<file path="src/rtl/wavetable_osc.sv">
// wavetable_osc: phase-accumulator oscillator reading a 512x16 offset-binary wavetable RAM.
// Each accepted tick fetches one (or two) table entries and emits a signed 16-bit sample.
// Build option: define WAVETABLE_INTERP_EN for linear interpolation between neighbouring
// entries (6-clock latency); left undefined, the block runs in nearest-sample mode
// (3-clock latency). The port list is the same in both builds.
module wavetable_osc #(
  parameter int unsigned PHASE_W = 24
) (
  input  logic               clk,
  input  logic               rst,
  input  logic               tick,
  input  logic               note_on,
  input  logic [PHASE_W-1:0] tuning_word,
  output logic [8:0]         ram_addr,
  output logic               ram_ce,
  output logic               ram_re,
  output logic               ram_we,
  input  logic [15:0]        ram_rdata,
  output logic [15:0]        sample,
  output logic               sample_valid,
  output logic               overrun
);

  localparam logic [2:0] StIdle = 3'd0;
  localparam logic [2:0] StRd0  = 3'd1;
  localparam logic [2:0] StCap0 = 3'd2;
`ifdef WAVETABLE_INTERP_EN
  localparam logic [2:0] StRd1  = 3'd3;
  localparam logic [2:0] StCap1 = 3'd4;
  localparam logic [2:0] StMul  = 3'd5;
  localparam int unsigned FracLsb = PHASE_W - 17;
`endif
  localparam logic [2:0] StOut  = 3'd6;

  logic [2:0]         state_q, state_d;
  logic [PHASE_W-1:0] phase_q, phase_d, phase_eff;
  logic [8:0]         addr_d;
  logic               ce_d, re_d;
  logic [15:0]        s0_q, s0_d;
  logic [15:0]        sample_d;

`ifdef WAVETABLE_INTERP_EN
  logic [7:0]         frac_q;
  logic [15:0]        s1_q;
  logic signed [16:0] diff;
  logic signed [25:0] prod_full;
  logic signed [24:0] prod_q;
  logic [15:0]        interp_sum;
  logic               unused_prod;
`endif

  // Next-state, phase update and RAM control decode.
  always_comb begin
    state_d   = state_q;
    phase_eff = note_on ? '0 : phase_q;
    // note_on clears the phase in every state; otherwise phase holds until a tick is accepted
    phase_d   = phase_eff;
    addr_d    = ram_addr;
    s0_d      = s0_q;
    case (state_q)
      StIdle: begin
        if (tick) begin
          state_d = StRd0;
          addr_d  = phase_eff[PHASE_W-1 -: 9];
          phase_d = phase_eff + tuning_word;
        end
      end
      StRd0:  state_d = StCap0;
      StCap0: begin
        s0_d = ram_rdata;
`ifdef WAVETABLE_INTERP_EN
        state_d = StRd1;
        // 9-bit add wraps entry 511 onto entry 0
        addr_d  = ram_addr + 9'd1;
`else
        state_d = StOut;
`endif
      end
`ifdef WAVETABLE_INTERP_EN
      StRd1:  state_d = StCap1;
      StCap1: state_d = StMul;
      StMul:  state_d = StOut;
`endif
      StOut:  state_d = StIdle;
      default: state_d = StIdle;
    endcase

    // Address is held through CAP* because the RAM bank mux decodes the live address MSB.
`ifdef WAVETABLE_INTERP_EN
    ce_d = (state_d == StRd0) || (state_d == StCap0) || (state_d == StRd1) ||
           (state_d == StCap1);
    re_d = (state_d == StRd0) || (state_d == StRd1);
`else
    ce_d = (state_d == StRd0) || (state_d == StCap0);
    re_d = (state_d == StRd0);
`endif
  end

`ifdef WAVETABLE_INTERP_EN
  // Interpolation arithmetic: signed slope times fraction, then rescale onto s0.
  always_comb begin
    diff       = $signed({1'b0, s1_q}) - $signed({1'b0, s0_q});
    prod_full  = diff * $signed({1'b0, frac_q});
    // Only the low 16 bits of s0 + (prod >>> 8) survive, so prod[23:8] is sufficient.
    interp_sum = s0_q + prod_q[23:8];
  end

  assign unused_prod = ^{prod_q[24], prod_q[7:0], prod_full[25]};
`endif

  // Output sample: offset-binary to two's complement by flipping the MSB.
  always_comb begin
    sample_d = sample;
    if (state_q == StOut) begin
`ifdef WAVETABLE_INTERP_EN
      sample_d = interp_sum ^ 16'h8000;
`else
      sample_d = s0_q ^ 16'h8000;
`endif
    end
  end

  // State, phase, RAM control and datapath registers.
  always_ff @(posedge clk) begin
    if (rst) begin
      state_q      <= StIdle;
      phase_q      <= '0;
      ram_addr     <= '0;
      ram_ce       <= 1'b0;
      ram_re       <= 1'b0;
      sample       <= '0;
      sample_valid <= 1'b0;
      overrun      <= 1'b0;
      s0_q         <= '0;
`ifdef WAVETABLE_INTERP_EN
      frac_q       <= '0;
      s1_q         <= '0;
      prod_q       <= '0;
`endif
    end else begin
      state_q      <= state_d;
      phase_q      <= phase_d;
      ram_addr     <= addr_d;
      ram_ce       <= ce_d;
      ram_re       <= re_d;
      sample       <= sample_d;
      sample_valid <= (state_q == StOut);
      // A tick is only accepted in IDLE; any other state (including OUT) drops it.
      overrun      <= tick && (state_q != StIdle);
      s0_q         <= s0_d;
`ifdef WAVETABLE_INTERP_EN
      if ((state_q == StIdle) && tick) frac_q <= phase_eff[FracLsb +: 8];
      if (state_q == StCap1)           s1_q   <= ram_rdata;
      if (state_q == StMul)            prod_q <= prod_full[24:0];
`endif
    end
  end

  assign ram_we = 1'b0;

endmodule

</file>
<file path="config.mk">
export PLATFORM = asap7
export DESIGN_NAME = wavetable_osc
export DESIGN_NICKNAME = d
export VERILOG_FILES = /design/src/rtl/wavetable_osc.sv
export SDC_FILE = /design/constraint.sdc
export NUM_CORES = 1
export LEC_CHECK = 0
export ABC_AREA = 0
export BUFFER_PORTS_ARGS = -buffer_cell BUFx2_ASAP7_75t_R
export CAP_MARGIN = 40
export CELL_PAD_IN_SITES_DETAIL_PLACEMENT = 1
export CELL_PAD_IN_SITES_GLOBAL_PLACEMENT = 1
export CORE_MARGIN = 2.5
export CORE_UTILIZATION = 38
export CORNER = BC
export DETAILED_ROUTE_END_ITERATION = 6
export PLACE_DENSITY_LB_ADDON = 0.1
export REMOVE_ABC_BUFFERS = 1
export SLEW_MARGIN = 20
export SYNTH_ARGS = -nofsm -noshare
export SYNTH_HDL_FRONTEND = slang
export SYNTH_SLANG_ARGS = --single-unit
</file>
<file path="constraint.sdc">
# times in ps, capacitances in fF
create_clock -name clk -period 800 [get_ports clk]
set_input_delay 80 -clock clk [delete_from_list [all_inputs] [get_ports clk]]
set_output_delay 80 -clock clk [all_outputs]
set_load 5 [all_outputs]
</file>
# --- Yosys cells after proc, flatten, opt, wreduce, memory -nomap -nowiden ---
# Cells that the tools add are included.
word_totals:
  reg_bits: 72
  output_inout_bits: 30
classes:
  addsub: 1
  n_eq_ne: 5
  muxes: 5
  bitwise_logic: 1
  n_reduce_logical: 5
op_table:
  columns: ["cell", "n"]
  rows:
  - ["24-bit two-way mux", 3]
  - ["24-bit adder", 1]
  - ["3-bit case mux with 3 select lines", 1]
  - ["3-bit by 1-bit equality test with 1-bit output, second input constant", 2]
  - ["3-bit by 2-bit equality test with 1-bit output, second input constant", 2]
  - ["3-bit equality test, second input constant", 1]
  - ["3-bit logical NOT", 1]
  - ["3-bit two-way mux", 1]
  - ["3-bit nonzero test", 1]
  - ["2-bit AND reduction", 1]
  - ["1-bit logical AND", 1]
  - ["1-bit logical OR", 1]
  - ["1-bit NOT", 1]

# --- Logic depth before layout (Yosys ltp) ---
# Gate-level depths: netlist (run 1).
logic_depth:
  ltp_word: 4
  mapped_depth: 14

# --- Worst setup path after synthesis (run 1) ---
# OpenSTA, ideal clock, no wires.
synth_path:
  path_type: "input -> register"
  start: "input note_on"
  end: "register phase_q[14]"
  setup_time_ps: 15.2
  arrival_time_ps: 375.8
  slack_ps: 409.0
  path_stages: 14
  path_buffers: 4
  path_cell_list: "BUFx6f BUFx6f BUFx3 BUFx2 OR2x2 FAx1 OR2x2 OA211x2 AO21x1 AO21x1 OA211x2 OAI21x1 AND5x1 AO31x2"
synth_between:
  elab_chain_len: 4
synth_lines:
  columns: ["item", "line_no", "source"]
  rows:
  - ["start: declaration", "12", "input logic note_on,"]
  - ["24-bit two-way mux (*)", "55", "phase_eff = note_on ? '0 : phase_q;"]
  - ["24-bit adder", "65", "phase_d = phase_eff + tuning_word;"]
  - ["24-bit two-way mux", "62", "if (tick) begin"]
  - ["24-bit two-way mux (*)", "60", "case (state_q)"]
  - ["end signal: assignment", "142", "phase_q <= phase_d;"]
  - ["end: declaration", "36", "logic [PHASE_W-1:0] phase_q, phase_d, phase_eff;"]
# Mark *: on every way between the ends. The rest lies on a longest branch, timed or not.
# A chain may end at the register's enable or synchronous reset.

# --- Worst setup path in the final report (run 1) ---
# Same ends and word-level chain as after synthesis.

==> results of run 1 <==
[critical path: stages]
cell and delay [ps]:
BUFx2 11, BUFx6f 37, NOR2x1 36, NAND2x1 20
FAx1 23, OR2x2 22, OA211x2 25, AO21x1 22
AO21x1 33, OA211x2 32, OAI21x1 10, AND5x1 32
AO31x2 19
[cells by family (layout without fill, tap and decap cells)]
logic type | count (synthesis) | count (layout)
AO/OA/AOI/OAI | 241 | 241
flip-flops | 71 | 71
other | 1 | 1
buffers and inverters | 138 | 164
XOR/XNOR | 39 | 39
AND/OR/NAND/NOR | 234 | 234
adder cells (fa/ha/maj) | 3 | 3
[power by group through the flow]
stage,Combinational [W],Sequential (W),Clock [W]
after CTS,0.000134,0.000163,0.000106
after global routing,0.000139,0.000164,0.000110
after detailed placement,0.000133,0.000168,0
final,0.000133,0.000163,0.000104
after floorplan,0.000103,0.000167,0
after global placement,0.000132,0.000168,0
[per-stage QoR]
step	hold slack [ps]	utilization, %	instances
5_1_grt	42.9	41.9	863
2_1_floorplan	39.9	-	661
3_5_place_dp	42.7	40.7	847
3_3_place_gp	40.8	40.5	845
4_1_cts	41.5	41.9	863
6_report	41.9	41.9	863
[flip-flops by register name, summed over array words and instances, names as in the netlist]
signal        cells
overrun           1
phase_q          24
ram_addr          9
sample           16
sample_valid      1
s0_q             16
state_q           3
ram_ce            1
[how the worst max path moves through the flow]
stage / start / depth (start not counted) / slack (ps) / end
floorplan: note_on / 11 / 479 / phase_q[14]
global placement: note_on / 13 / 368 / phase_q[14]
detailed placement: note_on / 13 / 360 / phase_q[14]
CTS: note_on / 13 / 418 / phase_q[14]
global route: note_on / 13 / 403 / phase_q[14]
finish: note_on / 13 / 404 / phase_q[14]
[routing by layer]
layer  GRT usage (%)  up-vias  routed length (um)
M1                 -     2594                   -
M2              13.8     3762                 888
M3              13.2      217                1080
M4              1.49       60                 112
M5              2.14        0                  91
M6                 0        0                   0
M7                 0        -                   0
[cell type report]
| cell class | count | area [um^2] | share of cell area [%] |
|---|---|---|---|
| clock buffer | 9 | 0.919 | 0.979 |
| clock inverter | 7 | 1.85 | 1.97 |
| inverter | 72 | 3.16 | 3.37 |
| multi-input combinational | 517 | 57.9 | 61.8 |
| sequential | 71 | 20.7 | 22.1 |
| tap | 110 | 3.21 | 3.42 |
| tie | 1 | 0.0437 | 0.0466 |
| timing repair buffer | 76 | 5.95 | 6.34 |
[cells in the final DEF, fill, tap and decap left out, types with 15 or more instances in the layout]
master,netlist,routed
NAND2x1,72,72
BUFx2,55,72
INVx1,71,71
OA211x2,71,71
DFFHQNx1,71,71
AO21x1,39,39
AND2x2,28,28
OR3x1,27,27
NOR2x1,26,26
OAI21x1,26,26
OR2x2,25,25
OA21x2,25,25
XNOR2x2,23,23
AND3x1,22,22
AOI21x1,19,19
AO221x1,18,18
XOR2x2,15,15
==> flow_summary.ini, run 1 <==
[logic_synthesis]
yosysTopAreaCell = DFFHQNx1
async_flop_share_pct = 0
synth-xor-area-share_pct = 7.20
yosys_warnings = 1
ys_types = 40
synth_ff_type = DFFHQNx1
yosys.area.top_type_share_pct = 23.8
synthTopCellsByArea = DFFHQNx1, OA211x2, NAND2x1
synth-compound-area-share_pct = 33.9
synth.most_common_cell = NAND2x1
yosysSeqAreaShare_pct = 23.8
syn_inst = 727
ys_ff_latch = 71
netlist_area_um2 = 87.1
synthTopCellsByCount = NAND2x1, DFFHQNx1, INVx1, OA211x2, BUFx2
yosys.area_share.simple_pct = 24.9
avgSynthCellArea_um2 = 0.120
synthAdderAreaFrac_pct = 0.536
synth_comb_area_leader = compound AO/OA/AOI/OAI gates

[final_layout]
n_antenna_cell = 0
area_growth_pct = 7.65
drive_gt1_share_pct = 39.0
fin_area_um2 = 93.8
fillerInstances = 1443
layout.nets = 793

[clock_tree]
numClockSinks = 71
cts_made_buffers = 9
cts_hold_buf = 0
clk_pin_slew_ps = 22
clk_latency_ps = 50
cts_setup_buffers = 0
cts_resized = 0
cts_root_buf = BUFx4
cts_tree = done
cts_buffer_depth = 2
htree_num_levels = 3

[timing]
hold_viol_final = 0
fin_worst_skew_ps = 3.71
fmax_ghz = 2.52
setup-violations-final = 0
rsz0062_at_grt = false
worst_pin_slew_ps = 169
period_needed_ps = 396
period_share_pct = 49.6
slew_headroom_pct = 47.2
setup_slack_ps = 404
setup-tns-final_ps = 0
finalMaxSlewViolations = 0

[floorplan]
rows = 55
dieWidth_um = 20.1
fp.dieArea_um2 = 406
io_pins = 74
coreArea_um2 = 224
die_y_um = 20.1
initial_core_util_pct = 38.9

[grt]
grt_pass1_wl_um = 3360
grt_use_total_pct = 6.36
overflow = 0
grt_pass1_vias = 6360
grt_max_degree = 95

[pwr]
combPwrFrac_pct = 33.3
ir_drop_mv = 1.29
powerDensity_nw_per_um2 = 4260
pwr-share-seq_pct = 40.7
clockPowerShare_pct = 26.0
finalPower_w = 0.000400
p_int_w = 0.000248
netSwitchingFraction_pct = 37.9
power.switching_w = 0.000151
cellLeakagePower_nw = 60.5

[placement]
dpl_cell_area_um2 = 91.0
io_buffers = 72
place_ws_ps = 360
dpl.hpwl_um = 1610
place_congestion = 0.533

[worst_setup_path]
cp.arrival_ps = 438
rrSetupSlack_ps = 482
critPathCaptureType = flip-flop
start_kind = primary input
r2r_end = phase_q[20]
reg2reg_depth = 7
worstSetupPathType = in2reg
timing.rr.start = state_q[1]
crit_fanout = 94
crit_required_ps = 841

[drt]
routedWlPerCell_um = 2.52
totalWireLength_um = 2170
drt_iter0_drc = 133
drtAntennaViolNets = 0
vias = 6633
via_per_inst = 7.69
drtPass1Iterations = 3
route.detailed.drc = 0

[worst_hold_path]
hold_start = state_q[2]
hold_path_end = state_q[1]
min_path_cells = 1
hold_class = reg2reg

[flow_run]
max_cap_viol_count = 0

[outcome]
run_status = finished, final reports clean
No activity file was read; power rests on OpenSTA's default activity.
==> run 2, diff against run 1 <==
==> constraint.sdc (replaced) <==
# times in ps, capacitances in fF
create_clock -name clk -period 400 [get_ports clk]
set_input_delay 40 -clock clk [delete_from_list [all_inputs] [get_ports clk]]
set_output_delay 40 -clock clk [all_outputs]
set_load 5 [all_outputs]
==> run 2 against run 1 <==
  * Die area did not move
  * Via count fell by 0.42%
  * Non-clock buffer count increased by 6
  * Critical path depth down 2
  * Worst hold slack worse by 35 ps
  * Clock-buffer cell count increased by 1
  * Clock skew decreased by 0.074 ps
  * Sequential power up 100%
  * Register-to-register slack got worse by 380 ps
  * Global-route usage decreased by 0.088 points
  * Setup slack got worse by 310 ps
  * Critical path type is now reg2reg
  * Critical endpoint unchanged
==> flow_summary.ini, run 2 (synthesis results as in run 1) <==
[floorplan]
die_y_um = 20.1
dieWidth_um = 20.1
io_pins = 74
coreArea_um2 = 224
rows = 55
fp.dieArea_um2 = 406
initial_core_util_pct = 38.9

[clock_tree]
clk_latency_ps = 49
cts_root_buf = BUFx4
cts_tree = done
cts_hold_buf = 0
htree_num_levels = 3
clk_pin_slew_ps = 25
cts_buffer_depth = 2
cts_setup_buffers = 0
cts_made_buffers = 9
numClockSinks = 71
cts_resized = 0

[final_layout]
layout.nets = 799
drive_gt1_share_pct = 39.5
top_regs = phase_q x24, s0_q x16, sample x16
layout_common_cells = NAND2x1, BUFx2, INVx1, OA211x2, DFFHQNx1
largest_reg_flops = 24
largest_register = phase_q
n_antenna_cell = 0
area_growth_pct = 7.63

[timing]
rsz0062_at_grt = false
slew_headroom_pct = 57.5
finalMaxSlewViolations = 0
setup_slack_ps = 97.6
fin_worst_skew_ps = 3.64
period_needed_ps = 302
setup-tns-final_ps = 0
setup-violations-final = 0
period_share_pct = 75.6
fmax_ghz = 3.31
hold_viol_final = 0
worst_pin_slew_ps = 136

[placement]
place_ws_ps = 68.4
io_buffers = 72
place_congestion = 0.535
dpl.hpwl_um = 1640

[grt]
grt_pass1_wl_um = 3340
grt_max_degree = 48
overflow = 0
grt_use_total_pct = 6.27
grt_pass1_vias = 6338

[worst_setup_path]
cp.arrival_ps = 344
start_kind = flip-flop
critPathCaptureType = flip-flop
worstSetupPathType = reg2reg
crit_required_ps = 442
crit_fanout = 6

[drt]
vias = 6605
drtAntennaViolNets = 0
via_per_inst = 7.60
totalWireLength_um = 2150
wl_m3_um = 1080
m4_length_um = 105
drtPass1Iterations = 4
route.detailed.drc = 0
routedWlPerCell_um = 2.48
drt_iter0_drc = 140
wl_m2_um = 878

[pwr]
clockPowerShare_pct = 25.7
netSwitchingFraction_pct = 36.3
combPwrFrac_pct = 33.6
powerDensity_nw_per_um2 = 8530
pwr-share-seq_pct = 40.8
power.switching_w = 0.000290
cellLeakagePower_nw = 61.0
ir_drop_mv = 2.57
p_int_w = 0.000509

[flow_run]
max_cap_viol_count = 0

[outcome]
run_status = finished, final reports clean

[worst_hold_path]
hold_class = in2reg
run 2: cell count changes in the layout (fill, tap and decap cells not counted):
cell          before  now
BUFx6f             1    3
INVx5              1    3
INVx6              1    0
BUFx10             0    2
CKINVDCx8          1    0
CKINVDCx6p67       1    0
BUFx3              1    5
CKINVDCx5p33       3    2
INVx3              0    1
BUFx12             2    1
run 2: critical path, cell delays in order (launching register included):
cell and delay, ps:
DFFHQNx1 44, NOR2x1 19, NAND2x1 15, FAx1 22, OR2x2 22, OA211x2 25, AO21x1 21, AO21x1 31
OA211x2 32, OAI21x1 10, AND5x1 32, AO31x2 20
run 2: cell type report:
class / instances / area (um^2)
clock buffers: 10 / 1.15
tie cells: 1 / 0.0437
multi-input cells: 517 / 57.9
flip-flops and latches: 71 / 20.7
well taps: 110 / 3.21
inverters: 72 / 3.16
repair buffers: 82 / 6.53
fillers: 1456 / 130
clock inverters: 6 / 1.02
run 2: worst paths after layout:
kind | slack, ps | endpoint | depth (start not counted) | startpoint
setup / recovery | 98 | phase_q[14] | 11 | phase_q[0]
hold / removal | 7 | s0_q[0] | 2 | ram_rdata[0]
hold reg to reg | 42 | state_q[1] | 1 | state_q[2]
setup reg to reg | 98 | phase_q[14] | 11 | phase_q[0]
run 2: metrics by stage:
stage	area (um^2)	hold WS (ps)	total power, W	util [%]	instances
after global routing	93.8	3.97	0.000826	41.9	869
after CTS	93.8	5.88	0.000805	41.9	869
after global placement	91.0	41.0	0.000603	40.7	850
after detailed placement	91.6	43.0	0.000606	40.9	853
after floorplan	81.9	34.7	0.000539	-	661
final	93.8	6.62	0.000799	41.9	869
run 2: power groups by stage:
stage	sequential (W)	combinational, W	clock, W
2_1_floorplan	0.000333	0.000205	0
3_3_place_gp	0.000336	0.000266	0
3_5_place_dp	0.000337	0.000269	0
4_1_cts	0.000326	0.000270	0.000210
5_1_grt	0.000328	0.000281	0.000217
6_report	0.000326	0.000268	0.000205
run 2: metal layers:
metal / part of all wire [%] / global-route usage, %
M3: 50 / 13.0
M2: 41 / 13.6
M7: 0 / 0
M4: 4.9 / 1.64
M6: 0 / 0
M5: 4.1 / 1.99
==> run 3, diff against run 2 <==
==> constraint.sdc (replaced) <==
# times in ps, capacitances in fF
create_clock -name clk -period 270 [get_ports clk]
set_input_delay 27 -clock clk [delete_from_list [all_inputs] [get_ports clk]]
set_output_delay 27 -clock clk [all_outputs]
set_load 5 [all_outputs]
==> run 3 against run 2 <==
  * The run now ends with setup timing unresolved
  * Cell area rose by 9.8%
  * Clock-buffer cell count decreased by 1
  * Die area unchanged
  * Critical path type unchanged
  * Highest routed layer is now M7
  * Sequential power increased by 47%
  * Clock skew up 0.31 ps
  * Critical endpoint is now phase_q[12]
  * Largest cell class unchanged
  * Core utilization rose by 4.1 points
  * Non-clock buffer count is 104 higher
  * Via count is 6.9% higher
==> flow_summary.ini, run 3 (synthesis results as in run 1) <==
[timing]
rsz0062_at_grt = true
period_share_pct = 101
finalMaxSlewViolations = 0
hold_viol_final = 0
period_needed_ps = 273
setup-violations-final = 4
worst_pin_slew_ps = 91.3
slew_headroom_pct = 71.5
setup_slack_ps = -3.16
setup-tns-final_ps = -8.49
timing.hold.ws_ps = 4.64
fmax_ghz = 3.66
fin_worst_skew_ps = 3.95

[drt]
via_per_inst = 7.25
drtAntennaViolNets = 0
vias = 7058
totalWireLength_um = 2250
routedWlPerCell_um = 2.32
route.detailed.drc = 0
drtPass1Iterations = 4
drt_iter0_drc = 193

[placement]
dpl.hpwl_um = 1760
dpl_cell_area_um2 = 98.9
io_buffers = 72
place_congestion = 0.562
place_ws_ps = -28.7

[floorplan]
coreArea_um2 = 224
dieWidth_um = 20.1
rows = 55
fp.dieArea_um2 = 406
die_y_um = 20.1
io_pins = 74
initial_core_util_pct = 38.9

[final_layout]
largest_reg_flops = 24
top_regs = phase_q x24, s0_q x16, sample x16
layout.nets = 903
layout_common_cells = BUFx3, BUFx2, NAND2x1
fillerInstances = 1500
final_common_cell = BUFx3
area_growth_pct = 18.2
fin_area_um2 = 103
drive_gt1_share_pct = 46.9
largest_register = phase_q
n_antenna_cell = 0

[pwr]
cellLeakagePower_nw = 70.5
finalPower_w = 0.00124
powerDensity_nw_per_um2 = 12000
ir_drop_mv = 3.54

[clock_tree]
cts_root_buf = BUFx4
numClockSinks = 71
htree_num_levels = 3
cts_buffer_depth = 2
cts_made_buffers = 9
clk_pin_slew_ps = 24
clk_latency_ps = 52
cts_tree = done

[worst_setup_path]
critPathMaxStageDelay_ps = 44
critPathCaptureType = flip-flop
timing.rr.start = phase_q[0]
cp_cell_sequence = NOR2x1, NAND2x1, FAx1, OR2x2, OA211x2, AO21x1, BUFx3, AOI21x1, OA31x2, XNOR2x2, OA211x2, OA21x2
worstSetupStartpoint = phase_q[0]
cp_common_cell = OA211x2
cp.arrival_ps = 324
start_kind = flip-flop
critical-path-slowest-cell = DFFHQNx1
crit_required_ps = 321
worstSetupPathType = reg2reg
crit_fanout = 3

[grt]
grt_pass1_vias = 6892
overflow = 0
grt_max_degree = 44
grt_use_total_pct = 6.58
grt_pass1_wl_um = 3500

[outcome]
violations = setup timing
run_status = finished, violations left

[flow_run]
max_cap_viol_count = 0

[worst_hold_path]
hold_start = rst
hold_class = in2reg
-- run 3: changes by cell type in the layout (fill, tap and decap cells not counted), sizes merged --
cell     previous run  this run
BUF                92       195
CKINVDC             2         4
INV                76        75
-- run 3: metal layers --
metal	routed length, um	track usage, %	vias up
M7	5	0.138	-
M6	0	0	2
M5	88	2.12	2
M4	112	1.50	66
M3	1140	14.0	254
M2	904	14.0	3920
M1	-	-	2814
-- run 3: path summary, 6_finish.rpt --
check | end | slack, ps | depth (start not counted)
hold reg to reg | state_q[1] | 42 | 1
setup reg to reg | phase_q[12] | -3 | 12
setup / recovery | phase_q[12] | -3 | 12
hold / removal | phase_q[18] | 5 | 2
-- run 3: power by group --
part	switching (W)	internal, W
combinational	0.000227	0.000223
clock	0.000200	0.000108
sequential	0.0000330	0.000445
-- run 3: worst max-delay path, delay by kind of cell (launching register included) --
family                     cells  cell delay (ps)
and+or+nand+nor                3               46
xor gates and xnor gates       1               27
buffers and inverters          1               15
DFF                            1               44
adders and majority gates      1               20
AOI/OAI and AO/OA              6              120
-- run 3: area by class of cell --
class | count | area [um^2] | share of cell area (%)
Tap cell | 110 | 3.21 | 3.12
Multi-Input combinational cell | 517 | 58.0 | 56.3
Sequential cell | 71 | 20.7 | 20.1
Clock inverter | 7 | 1.71 | 1.66
Tie cell | 1 | 0.0437 | 0.0425
Clock buffer | 9 | 0.919 | 0.892
Inverter | 72 | 3.16 | 3.07
Timing Repair Buffer | 186 | 15.3 | 14.8
-- run 3: metrics by stage --
stage / util, % / instances
global route: 46.0 / 973
CTS: 46.0 / 973
global placement: 44.2 / 938
floorplan: - / 661
finish: 46.0 / 973
detailed placement: 44.2 / 938
-- run 3: repair_timing --
action                     4_1_cts  5_1_grt
hold endpoints to repair        18        0
setup endpoints to repair        7        9
setup buffers                    2        0
pin swaps                       11        8
hold buffers                    17        0
resized for setup                1        0
